`config.mk`:
```
export PLATFORM = ihp-sg13g2
export DESIGN_NAME = if_id_skid_stage_flat
export DESIGN_NICKNAME = d
export VERILOG_FILES = /design/src/rtl/if_id_skid_stage_pkg.sv /design/src/rtl/if_id_skid_stage_if.sv /design/src/rtl/if_id_skid_stage_sat_counter.sv /design/src/rtl/if_id_skid_stage.sv /design/src/flat_wrapper.sv
export SDC_FILE = /design/constraint.sdc
export NUM_CORES = 1
export LEC_CHECK = 0
export BUFFER_PORTS_ARGS = -buffer_cell sg13g2_buf_2
export CAP_MARGIN = 40
export CORE_UTILIZATION = 45
export CTS_CLUSTER_SIZE = 6
export DETAILED_ROUTE_END_ITERATION = 7
export PLACE_DENSITY = 0.73
export REMOVE_ABC_BUFFERS = 1
export SLEW_MARGIN = 20
export SYNTH_ARGS = -nofsm -noshare
export SYNTH_HDL_FRONTEND = slang
export SYNTH_SLANG_ARGS = --single-unit
```
`constraint.sdc`:
```
create_clock -name clk -period 2 [get_ports clk]
set_clock_uncertainty 0.05 [all_clocks]
set_input_delay 0.3 -clock clk [delete_from_list [all_inputs] [get_ports clk]]
set_output_delay 0.3 -clock clk [all_outputs]
set_load 0.01 [all_outputs]
```
`src/rtl/if_id_skid_stage_pkg.sv`:
```
// Shared definitions for the IF/ID skid stage: state encoding and MIPS defaults.
package pipe_pkg;

    localparam logic [1:0] ST_EMPTY = 2'd0;
    localparam logic [1:0] ST_ONE   = 2'd1;
    localparam logic [1:0] ST_FULL  = 2'd2;

    localparam logic [31:0] PC_RST_DEFAULT = 32'h0000_3000;
    localparam logic [31:0] NOP_DEFAULT    = 32'h0000_0000;

    typedef enum logic [1:0] {
        S_EMPTY = ST_EMPTY,
        S_ONE   = ST_ONE,
        S_FULL  = ST_FULL
    } skid_state_e;

endpackage

```
`src/rtl/if_id_skid_stage_if.sv`:
```
// Fetch-side and decode-side valid/ready handshake bundle for the IF/ID stage.
interface if_id_skid_stage_if #(
    parameter int unsigned IW = 32,
    parameter int unsigned AW = 32
) ();

    logic          in_valid;
    logic          in_ready;
    logic [IW-1:0] in_instr;
    logic [AW-1:0] in_pc;
    logic          out_valid;
    logic          out_ready;
    logic [IW-1:0] out_instr;
    logic [AW-1:0] out_pc;

    // Environment view: drives fetch beats and decode ready
    modport master (
        output in_valid, in_instr, in_pc, out_ready,
        input  in_ready, out_valid, out_instr, out_pc
    );

    // Stage view
    modport slave (
        input  in_valid, in_instr, in_pc, out_ready,
        output in_ready, out_valid, out_instr, out_pc
    );

endinterface

```
`src/rtl/if_id_skid_stage_sat_counter.sv`:
```
// Saturating event counter, reusable for stage performance counters.
module sat_counter #(
    parameter int unsigned CNT_W = 16
) (
    input  logic             clk,
    input  logic             reset,
    input  logic             en,
    output logic [CNT_W-1:0] cnt
);

    localparam logic [CNT_W-1:0] CNT_MAX = '1;

    // Count enabled cycles, sticking at the maximum value
    always_ff @(posedge clk or negedge reset) begin
        if (!reset) begin
            cnt <= '0;
        end else if (en && (cnt != CNT_MAX)) begin
            cnt <= cnt + CNT_W'(1);
        end
    end

endmodule

```
`src/rtl/if_id_skid_stage.sv`:
```
// IF/ID boundary: 2-entry skid buffer with registered in_ready, flush and stall counter.
module if_id_skid_stage
    import pipe_pkg::*;
#(
    parameter int unsigned IW        = 32,
    parameter int unsigned AW        = 32,
    parameter logic [31:0] PC_RST    = PC_RST_DEFAULT,
    parameter logic [31:0] NOP_INSTR = NOP_DEFAULT,
    parameter int unsigned CNT_W     = 16
) (
    input  logic                clk,
    input  logic                reset,
    input  logic                flush,
    if_id_skid_stage_if.slave   bus,
    output logic [1:0]          occupancy,
    output logic [CNT_W-1:0]    stall_cnt
);

    localparam logic [AW-1:0] PC_INIT  = AW'(PC_RST);
    localparam logic [IW-1:0] NOP_INIT = IW'(NOP_INSTR);

    skid_state_e   state;
    logic [IW-1:0] main_instr;
    logic [IW-1:0] skid_instr;
    logic [AW-1:0] main_pc;
    logic [AW-1:0] skid_pc;
    logic          in_ready_q;
    logic          out_valid_q;
    logic          accept_c;
    logic          xfer_c;

    assign accept_c = bus.in_valid & in_ready_q;
    assign xfer_c   = out_valid_q & bus.out_ready;

    // Skid FSM and datapath; status outputs are registered alongside the state
    always_ff @(posedge clk or negedge reset) begin
        if (!reset) begin
            state       <= S_EMPTY;
            main_instr  <= NOP_INIT;
            skid_instr  <= NOP_INIT;
            main_pc     <= PC_INIT;
            skid_pc     <= PC_INIT;
            in_ready_q  <= 1'b1;
            out_valid_q <= 1'b0;
            occupancy   <= 2'd0;
        end else if (flush) begin
            state       <= S_EMPTY;
            main_instr  <= NOP_INIT;
            skid_instr  <= NOP_INIT;
            main_pc     <= PC_INIT;
            skid_pc     <= PC_INIT;
            in_ready_q  <= 1'b1;
            out_valid_q <= 1'b0;
            occupancy   <= 2'd0;
        end else begin
            case (state)
                S_EMPTY: begin
                    if (accept_c) begin
                        main_instr  <= bus.in_instr;
                        main_pc     <= bus.in_pc;
                        state       <= S_ONE;
                        out_valid_q <= 1'b1;
                        occupancy   <= 2'd1;
                    end
                end
                S_ONE: begin
                    if (xfer_c && accept_c) begin
                        main_instr <= bus.in_instr;
                        main_pc    <= bus.in_pc;
                    end else if (xfer_c) begin
                        // main data is kept; the output mux masks the instruction
                        state       <= S_EMPTY;
                        out_valid_q <= 1'b0;
                        occupancy   <= 2'd0;
                    end else if (accept_c) begin
                        skid_instr <= bus.in_instr;
                        skid_pc    <= bus.in_pc;
                        state      <= S_FULL;
                        in_ready_q <= 1'b0;
                        occupancy  <= 2'd2;
                    end
                end
                S_FULL: begin
                    if (xfer_c) begin
                        main_instr <= skid_instr;
                        main_pc    <= skid_pc;
                        state      <= S_ONE;
                        in_ready_q <= 1'b1;
                        occupancy  <= 2'd1;
                    end
                end
                default: begin
                    state       <= S_EMPTY;
                    in_ready_q  <= 1'b1;
                    out_valid_q <= 1'b0;
                    occupancy   <= 2'd0;
                end
            endcase
        end
    end

    assign bus.in_ready  = in_ready_q;
    assign bus.out_valid = out_valid_q;
    assign bus.out_instr = out_valid_q ? main_instr : NOP_INIT;
    assign bus.out_pc    = main_pc;

    // Cycles where decode stalls a valid beat
    sat_counter #(
        .CNT_W (CNT_W)
    ) u_stall_cnt (
        .clk   (clk),
        .reset (reset),
        .en    (out_valid_q & ~bus.out_ready),
        .cnt   (stall_cnt)
    );

endmodule

```
`src/flat_wrapper.sv`:
```
// flat-port wrapper written by rule: the top's interface ports become plain ports
module if_id_skid_stage_flat import pipe_pkg::*;
#(
    parameter int unsigned IW        = 32,
    parameter int unsigned AW        = 32,
    parameter logic [31:0] PC_RST    = PC_RST_DEFAULT,
    parameter logic [31:0] NOP_INSTR = NOP_DEFAULT,
    parameter int unsigned CNT_W     = 16
)
  (clk, reset, flush, occupancy, stall_cnt, bus_in_valid, bus_in_instr, bus_in_pc, bus_out_ready, bus_in_ready, bus_out_valid, bus_out_instr, bus_out_pc);
  if_id_skid_stage_if #(.IW(IW), .AW(AW)) bus_i ();
  input  logic clk;
  input  logic reset;
  input  logic flush;
  output logic [1:0] occupancy;
  output logic [CNT_W-1:0] stall_cnt;
  input wire logic [$bits(bus_i.in_valid)-1:0] bus_in_valid;
  input wire logic [$bits(bus_i.in_instr)-1:0] bus_in_instr;
  input wire logic [$bits(bus_i.in_pc)-1:0] bus_in_pc;
  input wire logic [$bits(bus_i.out_ready)-1:0] bus_out_ready;
  output wire logic [$bits(bus_i.in_ready)-1:0] bus_in_ready;
  output wire logic [$bits(bus_i.out_valid)-1:0] bus_out_valid;
  output wire logic [$bits(bus_i.out_instr)-1:0] bus_out_instr;
  output wire logic [$bits(bus_i.out_pc)-1:0] bus_out_pc;
  assign bus_i.in_valid = bus_in_valid;
  assign bus_i.in_instr = bus_in_instr;
  assign bus_i.in_pc = bus_in_pc;
  assign bus_i.out_ready = bus_out_ready;
  assign bus_in_ready = bus_i.in_ready;
  assign bus_out_valid = bus_i.out_valid;
  assign bus_out_instr = bus_i.out_instr;
  assign bus_out_pc = bus_i.out_pc;
  if_id_skid_stage #(.IW(IW), .AW(AW), .PC_RST(PC_RST), .NOP_INSTR(NOP_INSTR), .CNT_W(CNT_W)) u_core (.clk(clk), .reset(reset), .flush(flush), .bus(bus_i), .occupancy(occupancy), .stall_cnt(stall_cnt));
endmodule
```
==> impl_results.rst, run 1 <==
.. list-table::
   :header-rows: 1

   * - Metric
     - Value
   * - CTS max path bufs
     - 3
   * - Number of warnings printed during yosys synthesis
     - 1
   * - Post-Synthesis Cell Area
     - 0.01335 sq mm
   * - Nature of the critical path endpoint
     - output pin
   * - Total Power Consumption
     - 8.695 mW
   * - Vias in the first global route
     - 6493
   * - Routed Metal2 length
     - 13.66 mm
   * - Setup total negative slack
     - 0 ns
   * - Maximum number of pins on one net before global-route repair
     - 17
   * - Most used flip-flop cell after synthesis
     - dfrbpq_1
   * - Setup repair after global routing missed its margin
     - false
   * - Congestion Overflow GR
     - 0
   * - # setup viols final
     - 0
   * - Post-synthesis share of cell area spent on and, or, nand and nor gates
     - 20.26%
   * - Max-fanout violation count
     - 1
   * - Layout cell share with drive strength beyond 1
     - 20.34%
   * - Critical path cell sequence
     - buf_1, buf_1, and2_1, buf_2
   * - Hold crit path type
     - input port to register
   * - Starting density of the core
     - 45.68%
   * - Port Buffer Count
     - 152
   * - CP max stage cell
     - dfrbpq_1
   * - Routed wire length on Metal3
     - 13.16 mm
   * - Area Overhead vs Synth
     - 22.72%
   * - Top area cells in the synthesized netlist
     - dfrbpq_1 54%, nand2_1 14%, a21oi_1 9.2%, mux2_1 9.1%, buf_8 2.6%
   * - Compound-gate portion of the synthesized area
     - 9.919%
   * - Inserted tap cell count
     - 0
   * - Multiplexer share of the synthesized area
     - 9.105%
   * - Cell at the root of the clock tree
     - buf_8
   * - Status
     - finished, violations left
   * - Reg-to-reg critical path startpoint
     - u_core.bus.out_valid
   * - Die span in y
     - 207.3 um
   * - Total wire length
     - 27.11 mm
   * - Number of DRC markers after the initial detailed-route iteration
     - 270
   * - Synthesized-area fraction occupied by xor and xnor cells
     - 0.4348%
   * - Path type of the worst setup path
     - register to output pin
   * - Number of distinct library cell variants in the gate-level netlist after synthesis
     - 28
   * - TritonCTS clock tree
     - done
   * - HPWL after DPL
     - 20.66 mm
   * - Crit path launch type
     - register
   * - Tot GR Track Use
     - 8.529%
   * - Number of antenna violations at the first check in global routing
     - 0
   * - Overall via count from detail_route
     - 5983
   * - Gate Count Post-Synth
     - 785
   * - Nets@finish
     - 1106
   * - Largest fanout of any net on the critical path
     - 8
   * - Instance count after placement with tap cells included
     - 986
   * - Cell type contributing the most total cell area after synthesis
     - dfrbpq_1
   * - Depth of the CTS H-tree
     - 5
   * - Required time of the worst setup path
     - 1.65 ns
   * - Leak
     - 913.1 nW
   * - Vias per cell
     - 5.714
   * - Measured slew at the worst slew-check pin
     - 0.3132 ns
   * - Most common cell type on the critical path
     - buf_1
   * - Post-synthesis register bit count
     - 148
   * - Hold violation count in the final report
     - 0
   * - Number of buffers inserted for hold repair after clock tree synthesis
     - 0
   * - Clock transition at the registers of the reported paths
     - 0.03 ns
   * - Number of iterations in the first detailed-routing pass
     - 4
   * - Share of the clock period used by the worst path
     - 79.43%
   * - Die ar.
     - 0.04295 sq mm
   * - Width of the die
     - 207.3 um
   * - Number of top-level design ports
     - 153
   * - Number of buffers inserted by post-CTS setup repair
     - 0
   * - Family with the most delay on the worst path
     - buffers and inverters
   * - Syn_area_per_cell
     - 17.01 sq um
   * - Core region area
     - 0.02923 sq mm
   * - Total of max-cap violations
     - 0
   * - Min Tclk post-route
     - 1.589 ns
   * - Launching element of the worst setup path
     - u_core.bus.out_valid
   * - Wirelength per Cell
     - 25.89 um
   * - Gates resized, CTS repair
     - 0
   * - Arrival time worst endpoint
     - 1.24 ns
   * - Clock buffers created by TritonCTS
     - 49
   * - Most repeated cell in the gate-level netlist after synthesis
     - nand2_1
   * - Hold Crit Start
     - bus_in_pc[29]
   * - Slew margin rel.
     - 87.51%
   * - Share of the yosys chip area belonging to registers
     - 54.30%
   * - DRC errors left
     - 0
   * - Site row count
     - 45
   * - Combinational family with the most area after synthesis
     - simple AND/OR/NAND/NOR gates
   * - Routed Antenna Nets
     - 0
   * - Worst VDD drop
     - 9.817 mV
   * - Gp weighted congestion
     - 0.5260
   * - Routed Metal4 length
     - 286 um
   * - Max-slew violations
     - 0
   * - Fmax
     - 629.5 MHz
   * - Worst skew pair latency
     - 0.37 ns
   * - ANT cells
     - 0
   * - Clock tree sinks
     - 148
   * - Violations in the final reports
     - fanout limit
   * - Worst Path Buf+Inv
     - 3
   * - Final std cells w/o fill
     - 1047
   * - Slowest stage delay, CP
     - 0.27 ns
   * - List of most frequent post-synthesis cells
     - 258 x nand2_1, 148 x dfrbpq_1, 136 x a21oi_1
   * - Total power divided by cell area
     - 530.6 mW/mm^2
   * - Top cell type's share of synthesized area
     - 54.30%
   * - First-pass GRT wire length
     - 42.42 mm
   * - Final core utilization
     - 56.06%
[through the flow]
stage	hold WS, ns	cell area, sq um	worst slack (ns)
final	0.05896	16390	0.4113
after floorplan	0.2212	12620	-1.718
after global routing	0.02924	16390	0.2732
after detailed placement	0.2288	14820	0.3118
after CTS	0.03863	16390	0.3638
after global placement	0.2313	14820	0.3060
[sequential cells by signal (all words and copies together) (netlist names)]
register	cells
u_core.skid_instr	32
u_core.main_instr	32
u_core.bus.out_valid	1
u_core.occupancy	2
u_core.bus.out_pc	32
u_core.skid_pc	32
u_core.u_stall_cnt.cnt	16
u_core.bus.in_ready	1
[cell usage in the layout, fill, tap and decap left out, drive strengths merged]
| master | netlist | final |
|---|---|---|
| a21oi | 136 | 136 |
| inv | 13 | 25 |
| xor2 | 1 | 1 |
| or3 | 2 | 2 |
| buf | 60 | 310 |
| nand2b | 5 | 5 |
| xnor2 | 3 | 3 |
| nor2 | 16 | 16 |
| a22oi | 2 | 2 |
| nand3 | 8 | 8 |
| nor4 | 3 | 3 |
| nand2 | 258 | 258 |
| and3 | 1 | 1 |
| mux2 | 67 | 67 |
| a221oi | 1 | 1 |
| nor2b | 5 | 5 |
| o21ai | 6 | 6 |
| and2 | 38 | 38 |
| dfrbpq | 148 | 148 |
| nor3 | 8 | 8 |
| nand4 | 3 | 3 |
| or2 | 1 | 1 |
[worst register-to-register path, delay by kind of cell, from the launching register on]
family | cells | stage delay, ns
AND/OR/NAND/NOR | 2 | 0.27
AO/OA/AOI/OAI | 1 | 0.17
flip-flops | 1 | 0.27
multiplexers | 1 | 0.21
buffers and inverters | 2 | 0.49
[path summary, 6_finish.rpt]
kind / cells after the start / endpoint / slack, ns
worst min register to register: 1 / u_core.u_stall_cnt.cnt[12] / 0.24
worst max register to register: 6 / u_core.bus.out_pc[10] / 0.42
worst max-delay path: 4 / bus_out_instr[29] / 0.41
max in group asynchronous: 4 / u_core.u_stall_cnt.cnt[13] / 1.14
worst min-delay path: 3 / u_core.skid_pc[29] / 0.06
min in group asynchronous: 2 / u_core.skid_pc[23] / 0.29
[power breakdown]
part           switching [mW]  total [mW]  internal (mW)
combinational           0.420       0.790          0.369
clock                    1.05        3.44           2.39
sequential              0.119        4.47           4.35
[cell type report]
class	instances	area (sq um)
multi-input cells	564	5303
fillers	1559	12840
flip-flops and latches	148	7250
clock buffers	49	1504
repair buffers	261	2192
inverters	13	70.76
clock inverters	12	65.32
[logic make-up after synthesis]
| logic type | after synthesis |
|---|---|
| compound gates | 145 |
| simple gates | 348 |
| xor+xnor | 4 |
| buf+inv | 73 |
| flops | 148 |
| mux | 67 |
[routing by layer]
| layer | part of all wire (%) | up-vias | track usage, % |
|---|---|---|---|
| Metal5 | 0 | - | 0 |
| Metal4 | 1.1 | 0 | 0 |
| Metal3 | 49 | 65 | 15.03 |
| Metal1 | - | 3221 | - |
| Metal2 | 50 | 2697 | 19.45 |
Power figures use the tool's default switching activity.
==> run 2, diff against run 1 <==
--- a/config.mk
+++ b/config.mk
@@ -10,7 +10,7 @@
 export CORE_UTILIZATION = 45
 export CTS_CLUSTER_SIZE = 6
 export DETAILED_ROUTE_END_ITERATION = 7
-export PLACE_DENSITY = 0.73
+export PLACE_DENSITY = 0.76
 export REMOVE_ABC_BUFFERS = 1
 export SLEW_MARGIN = 20
 export SYNTH_ARGS = -nofsm -noshare
==> constraint.sdc (replaced) <==
create_clock -name clk -period 1.4 [get_ports clk]
set_clock_uncertainty 0.05 [all_clocks]
set_input_delay 0.21 -clock clk [delete_from_list [all_inputs] [get_ports clk]]
set_output_delay 0.21 -clock clk [all_outputs]
set_load 0.01 [all_outputs]
==> run 2 against run 1 <==
  * The run still ends with fanout limit unresolved
  * Sequential power grew 43%
  * Die area is the same
  * Worst hold slack lost 0.014 ns
  * Global-route usage grew 0.71 points
  * First-iteration DRC count grew 39%
  * Total power grew 46%
  * Register-to-register slack lost 0.31 ns
  * Non-clock buffer count grew 94
  * Critical path depth grew 1
  * Final cell count grew 9.0%
  * Critical path type unchanged
  * Largest power group unchanged
  * Highest routed layer is now Metal5
==> impl_results.rst, run 2 (synthesis results as in run 1) <==
.. list-table::
   :header-rows: 1

   * - Metric
     - Value
   * - Vias in the first global route
     - 6841 (was 6493)
   * - Clock tree sinks
     - 148 (unchanged)
   * - Reg-to-reg critical path startpoint
     - u_core.occupancy[1] (was u_core.bus.out_valid)
   * - Die span in y
     - 207.3 um (unchanged)
   * - Inserted tap cell count
     - 0 (unchanged)
   * - Violations in the final reports
     - fanout limit (unchanged)
   * - Area Overhead vs Synth
     - 35.22% (was 22.72%)
   * - Overall via count from detail_route
     - 6555 (was 5983)
   * - Slowest stage delay, CP
     - 0.21 ns (was 0.27 ns)
   * - Width of the die
     - 207.3 um (unchanged)
   * - Instance count after placement with tap cells included
     - 1008 (was 986)
   * - Worst reg-to-reg path cell count
     - 7 (was 6)
   * - Fmax
     - 767.3 MHz
   * - HPWL after DPL
     - 21.29 mm (was 20.66 mm)
   * - Register-to-register path setup slack
     - 0.11 ns (was 0.42 ns)
   * - Number of fill cells in the layout
     - 1435 (was 1559)
   * - Leak
     - 851.7 nW (was 913.1 nW)
   * - CTS max path bufs
     - 3 (unchanged)
   * - Setup repair after global routing missed its margin
     - false (unchanged)
   * - Cell at the root of the clock tree
     - buf_8 (unchanged)
   * - Slew margin rel.
     - 87.86% (was 87.51%)
   * - Worst Path Buf+Inv
     - 4 (was 3)
   * - Depth of the CTS H-tree
     - 5 (unchanged)
   * - Number of stages on the worst setup path
     - 5 (was 4)
   * - # setup viols final
     - 0 (unchanged)
   * - Nature of the critical path endpoint
     - output pin (unchanged)
   * - Clock transition at the registers of the reported paths
     - 0.03 ns (about the same)
   * - Final core utilization
     - 61.77% (was 56.06%)
   * - Capture point of the critical path
     - bus_out_instr[4] (was bus_out_instr[29])
   * - Share of the clock period used by the worst path
     - 93.09%
   * - Hold violation count in the final report
     - 0 (unchanged)
   * - Total wire length
     - 29.61 mm (was 27.11 mm)
   * - Clock buffers created by TritonCTS
     - 49 (unchanged)
   * - Wirelength per Cell
     - 25.95 um (was 25.89 um)
   * - Worst reg2reg endpoint
     - u_core.main_instr[25] (was u_core.bus.out_pc[10])
   * - Path type of the worst setup path
     - register to output pin (unchanged)
   * - Max-fanout violation count
     - 1 (unchanged)
   * - Final std cells w/o fill
     - 1141 (was 1047)
   * - Total of max-cap violations
     - 0 (unchanged)
   * - Minimum setup slack in the final design
     - 0.09675 ns (was 0.4113 ns)
   * - Port Buffer Count
     - 152 (unchanged)
   * - ANT cells
     - 0 (unchanged)
   * - Gp weighted congestion
     - 0.5236 (was 0.5260)
   * - Site row count
     - 45 (unchanged)
   * - Critical path cell sequence
     - buf_8, buf_4, buf_8, and2_1, buf_2 (was buf_1, buf_1, and2_1, buf_2)
   * - Commonest non-fill, non-tap cell in the layout
     - nand2_1 (unchanged)
   * - Most common cell type on the critical path
     - buf_8 (was buf_1)
   * - Layout cell share with drive strength beyond 1
     - 24.01% (was 20.34%)
   * - Core region area
     - 0.02923 sq mm (unchanged)
   * - Maximum number of pins on one net before global-route repair
     - 17 (unchanged)
   * - First-pass GRT wire length
     - 46.06 mm (was 42.42 mm)
   * - Top library cells by usage in the layout, fill and taps aside
     - 258 x nand2_1, 191 x buf_2, 147 x dfrbpq_1 (was 258 x nand2_1, 160 x buf_2, 148 x dfrbpq_1)
   * - Min Tclk post-route
     - 1.303 ns
   * - CP max stage cell
     - dfrbpq_2 (was dfrbpq_1)
   * - TritonCTS clock tree
     - done (unchanged)
   * - Number of DRC markers after the initial detailed-route iteration
     - 375 (was 270)
   * - Number of antenna violations at the first check in global routing
     - 0 (unchanged)
   * - Combined area of the multi-input logic cells
     - 0.005311 sq mm (was 0.005303 sq mm)
   * - Required time of the worst setup path
     - 1.14 ns (was 1.65 ns)
   * - Total Power Consumption
     - 12.71 mW (was 8.695 mW)
   * - Launching element of the worst setup path
     - u_core.bus.out_valid (unchanged)
   * - Max-slew violations
     - 0 (unchanged)
   * - Congestion Overflow GR
     - 0 (unchanged)
   * - Measured slew at the worst slew-check pin
     - 0.3044 ns (was 0.3132 ns)
   * - Hold crit path type
     - input port to register (unchanged)
   * - Tot GR Track Use
     - 9.240% (was 8.529%)
   * - Crit path launch type
     - register (unchanged)
   * - Die ar.
     - 0.04295 sq mm (unchanged)
   * - Status
     - finished, violations left (unchanged)
   * - DRC errors left
     - 0 (unchanged)
   * - Starting density of the core
     - 45.68% (unchanged)
   * - Family with the most delay on the worst path
     - buffers and inverters (unchanged)
   * - Nets@finish
     - 1200 (was 1106)
   * - Register area
     - 0.007252 sq mm (was 0.007250 sq mm)
   * - Vias per cell
     - 5.745 (was 5.714)
   * - Worst skew pair latency
     - 0.37 ns (about the same)
   * - Number of iterations in the first detailed-routing pass
     - 5 (was 4)
   * - Total power divided by cell area
     - 704.0 mW/mm^2 (was 530.6 mW/mm^2)
   * - Number of top-level design ports
     - 153 (unchanged)
   * - Worst VDD drop
     - 27.53 mV (was 9.817 mV)
   * - Arrival time worst endpoint
     - 1.04 ns (was 1.24 ns)
   * - Largest fanout of any net on the critical path
     - 8 (unchanged)
   * - Post-place setup slack
     - -0.02159 ns (was 0.3118 ns)
   * - Routed Antenna Nets
     - 0 (unchanged)
==> run 2: worst min path at each step <==
stage	start	endpoint	slack (ns)	cells after the start
after floorplan	flush	u_core.occupancy[0]	0.21	1
after global placement	u_core.skid_instr[1]	u_core.skid_instr[1]	0.23	2
after detailed placement	u_core.skid_instr[28]	u_core.skid_instr[28]	0.24	2
after CTS	bus_out_ready	u_core.u_stall_cnt.cnt[0]	0.03	4
after global routing	bus_out_ready	u_core.u_stall_cnt.cnt[0]	0.04	4
final	bus_out_ready	u_core.u_stall_cnt.cnt[0]	0.05	4
==> run 2: metrics by stage <==
stage	TNS (ns)	instance area, sq um	hold WS, ns
after floorplan	-216.10	12620	0.2127
after global placement	0	15310	0.2312
after detailed placement	-0.1187	15310	0.2382
after CTS	0	17970	0.02570
after global routing	0	18060	0.03757
final	0	18060	0.04525
==> run 2: repair_timing <==
action                                 CTS  global route
hold buffers                            65             0
resized for setup                        9             8
endpoints found under the hold margin   65             0
setup buffers                            0             7
pin swaps                                0             3
setup endpoints to repair               21            53
==> run 2: layout make-up <==
| type | instances | area share (%) |
|---|---|---|
| clock buffers | 49 | 8.331 |
| clock inverters | 12 | 0.3618 |
| inverters | 13 | 0.3919 |
| multi-input cells | 564 | 29.41 |
| flip-flops and latches | 148 | 40.17 |
| repair buffers | 355 | 21.33 |
==> run 2: metal layers <==
layer / global-route usage (%) / vias to the layer above / wire, um
Metal1: - / 3410 / -
Metal4: 0.02071 / 2 / 697
Metal5: 0 / - / 12
Metal3: 14.55 / 161 / 12960
Metal2: 23.27 / 2982 / 15940
==> run 2: worst min-delay path, stage by stage <==
cell,delay (ns)
buf_2,0.07
nor2b_1,0.05
nor2_1,0.06
a21oi_1,0.04
==> run 2: where the power goes <==
part           internal, mW  total [mW]  switching (mW)
registers              6.21        6.40           0.185
clock network          3.41        4.94            1.53
logic                 0.724        1.37           0.650
total                  10.3        12.7            2.36
==> run 3, diff against run 2 <==
--- a/config.mk
+++ b/config.mk
@@ -7,11 +7,10 @@
 export LEC_CHECK = 0
 export BUFFER_PORTS_ARGS = -buffer_cell sg13g2_buf_2
 export CAP_MARGIN = 40
-export CORE_UTILIZATION = 45
+export CORE_UTILIZATION = 50
 export CTS_CLUSTER_SIZE = 6
 export DETAILED_ROUTE_END_ITERATION = 7
-export PLACE_DENSITY = 0.76
-export REMOVE_ABC_BUFFERS = 1
+export PLACE_DENSITY = 0.83
 export SLEW_MARGIN = 20
 export SYNTH_ARGS = -nofsm -noshare
 export SYNTH_HDL_FRONTEND = slang
==> run 3 against run 2 <==
  * The flow still finishes with violations (fanout limit)
  * Worst hold slack gained 0.041 ns
  * Count of clock-buffer cells in the layout did not move
  * Critical path depth rose by 3
  * Clock power barely moved
  * Non-clock buffer count grew 1
  * Wire length is 0.91% higher
  * Critical endpoint is now u_core.main_instr[11]
  * Largest cell class unchanged
  * Highest routed layer is now Metal4
==> impl_results.rst, run 3 (synthesis results as in run 1) <==
.. list-table::
   :header-rows: 1

   * - Metric
     - Value
   * - Status
     - finished, violations left (unchanged)
   * - Violations in the final reports
     - fanout limit (unchanged)
   * - Top library cells by usage in the layout, fill and taps aside
     - 258 x nand2_1, 174 x buf_2, 146 x dfrbpq_1 (was 258 x nand2_1, 191 x buf_2, 147 x dfrbpq_1)
   * - Total power divided by cell area
     - 708.3 mW/mm^2 (was 704.0 mW/mm^2)
   * - Layout cell share with drive strength beyond 1
     - 21.54% (was 24.01%)
   * - HPWL after DPL
     - 20.78 mm (was 21.29 mm)
   * - Total of max-cap violations
     - 0 (unchanged)
   * - Area Overhead vs Synth
     - 33.78% (was 35.22%)
   * - Min Tclk post-route
     - 1.376 ns (was 1.303 ns)
   * - Most common cell type on the critical path
     - buf_2 (was buf_8)
   * - Hold violation count in the final report
     - 0 (unchanged)
   * - Depth of the CTS H-tree
     - 5 (unchanged)
   * - Total wire length
     - 29.88 mm (was 29.61 mm)
   * - CP max stage cell
     - dlygate4sd3_1 (was dfrbpq_2)
   * - Routed Metal4 length
     - 1.105 mm (was 697 um)
   * - Routed wire length on Metal3
     - 11.73 mm (was 12.96 mm)
   * - Routed Antenna Nets
     - 0 (unchanged)
   * - Clock tree sinks
     - 148 (unchanged)
   * - Family with the most delay on the worst path
     - buffers and inverters (unchanged)
   * - Number of iterations in the first detailed-routing pass
     - 5 (unchanged)
   * - Width of the die
     - 198.4 um (was 207.3 um)
   * - Core region area
     - 0.02583 sq mm (was 0.02923 sq mm)
   * - Required time of the worst setup path
     - 1.60 ns (was 1.14 ns)
   * - CTS max path bufs
     - 3 (unchanged)
   * - Clock buffers created by TritonCTS
     - 49 (unchanged)
   * - Number of DRC markers after the initial detailed-route iteration
     - 438 (was 375)
   * - Site row count
     - 42 (was 45)
   * - Gp weighted congestion
     - 0.5037 (was 0.5236)
   * - Final worst hold slack
     - 0.08674 ns (was 0.04525 ns)
   * - Measured slew at the worst slew-check pin
     - 0.2970 ns (was 0.3044 ns)
   * - Congestion Overflow GR
     - 0 (unchanged)
   * - Slowest stage delay, CP
     - 0.35 ns (was 0.21 ns)
   * - Routed Metal2 length
     - 17.04 mm (was 15.94 mm)
   * - Worst VDD drop
     - 8.569 mV (was 27.53 mV)
   * - Overall via count from detail_route
     - 6666 (was 6555)
   * - ANT cells
     - 0 (unchanged)
   * - First-pass GRT wire length
     - 45.95 mm (was 46.06 mm)
   * - Worst Path Buf+Inv
     - 4 (unchanged)
   * - Starting density of the core
     - 51.69% (was 45.68%)
   * - Die span in y
     - 198.4 um (was 207.3 um)
   * - Vias in the first global route
     - 6642 (was 6841)
   * - Number of top-level design ports
     - 153 (unchanged)
   * - Arrival time worst endpoint
     - 1.57 ns (was 1.04 ns)
   * - Number of antenna violations at the first check in global routing
     - 0 (unchanged)
   * - Inserted tap cell count
     - 0 (unchanged)
   * - Leak
     - 646.2 nW (was 851.7 nW)
   * - Max-slew violations
     - 0 (unchanged)
   * - Largest fanout of any net on the critical path
     - 7 (was 8)
   * - Clock transition at the registers of the reported paths
     - 0.02 ns (was 0.03 ns)
   * - Nature of the critical path endpoint
     - register (was output pin)
   * - Hold crit path type
     - input port to asynchronous set/reset pin (was input port to register)
   * - Critical path cell sequence
     - dlygate4sd3_1, buf_2, and2_1, nor2_1, o21ai_1, buf_4, buf_2, mux2_1 (was buf_8, buf_4, buf_8, and2_1, buf_2)
   * - Post-route cell area
     - 0.01786 sq mm (was 0.01806 sq mm)
   * - Slew margin rel.
     - 88.15% (was 87.86%)
   * - Port Buffer Count
     - 152 (unchanged)
   * - Syn Nets
     - 854
   * - Cell area reported after detailed placement
     - 0.01503 sq mm (was 0.01531 sq mm)
   * - Path type of the worst setup path
     - input port to register (was register to output pin)
   * - DRC errors left
     - 0 (unchanged)
   * - Cell at the root of the clock tree
     - buf_8 (unchanged)
   * - Tot GR Track Use
     - 10.01% (was 9.240%)
   * - Max-fanout violation count
     - 1 (unchanged)
   * - TritonCTS clock tree
     - done (unchanged)
   * - Final core utilization
     - 69.15% (was 61.77%)
   * - Die ar.
     - 0.03937 sq mm (was 0.04295 sq mm)
   * - Vias per cell
     - 5.837 (was 5.745)
   * - Worst skew pair latency
     - 0.37 ns (about the same)
   * - Commonest non-fill, non-tap cell in the layout
     - nand2_1 (unchanged)
   * - Maximum number of pins on one net before global-route repair
     - 17 (unchanged)
   * - Number of stages on the worst setup path
     - 8 (was 5)
   * - Crit path launch type
     - input port (was register)
   * - # setup viols final
     - 0 (unchanged)
   * - Fmax
     - 726.9 MHz (was 767.3 MHz)
   * - Share of the clock period used by the worst path
     - 98.26% (was 93.09%)
   * - Nets@finish
     - 1201 (was 1200)
   * - Worst reg-to-reg path cell count
     - 7 (unchanged)
   * - Wirelength per Cell
     - 26.16 um (was 25.95 um)
[run 3: changes by cell type in the layout (fill, tap and decap cells not counted), sizes merged]
cell  change
buf       +1
[run 3: power by group]
group / total [mW] / switching, mW / internal [mW]
clock network: 4.92 / 1.51 / 3.41
registers: 6.39 / 0.177 / 6.22
logic: 1.34 / 0.651 / 0.689
[run 3: worst paths after layout]
| kind | from | end | slack (ns) |
|---|---|---|---|
| min in group clk | bus_in_valid | u_core.bus.in_ready | 0.10 |
| max | bus_out_ready | u_core.main_instr[11] | 0.02 |
| max reg2reg | u_core.occupancy[1] | u_core.bus.out_pc[3] | 0.10 |
| max in group asynchronous | reset | u_core.bus.out_pc[18] | 0.78 |
| min reg2reg | u_core.u_stall_cnt.cnt[12] | u_core.u_stall_cnt.cnt[12] | 0.24 |
| min | reset | u_core.u_stall_cnt.cnt[4] | 0.09 |
[run 3: worst reg2reg max path: cells and delay by family (launching register included)]
kind                   cells  stage delay (ns)
and+or+nand+nor            2             0.24
muxes                      1             0.13
AOI/OAI and AO/OA          1             0.11
buffers and inverters      3             0.42
DFF                        1             0.23
[run 3: timing repair]
action	in CTS	in global routing
resized for setup	7	17
endpoints found under the hold margin	65	0
cloned	0	0
pin swaps	0	1
setup buffers	0	14
hold buffers	65	0
endpoints found under the setup margin	17	73
[run 3: final cells by class]
class / instances / area [sq um]
fillers: 1170 / 7971
inverters: 13 / 70.76
multi-input cells: 564 / 5303
flip-flops and latches: 148 / 7254
clock buffers: 49 / 1504
clock inverters: 12 / 65.32
repair buffers: 356 / 3665
[run 3: stage by stage]
stage,setup TNS [ns],cells,setup WS (ns),power (mW)
floorplan,0,785,0.2331,7.081
global placement,0,1002,0.03007,7.556
detailed placement,-0.003238,1002,-0.003238,7.594
CTS,0,1128,0.003511,12.60
global route,-0.05614,1142,-0.01793,13.05
finish,0,1142,0.02438,12.65
[run 3: layer usage]
metal   vias to the layer above  GRT usage, %  part of all wire (%)
Metal1                     3407             -                     -
Metal2                     3036         27.17                    57
Metal3                      223         14.27                    39
Metal4                        0             0                   3.7
Metal5                        -             0                     0
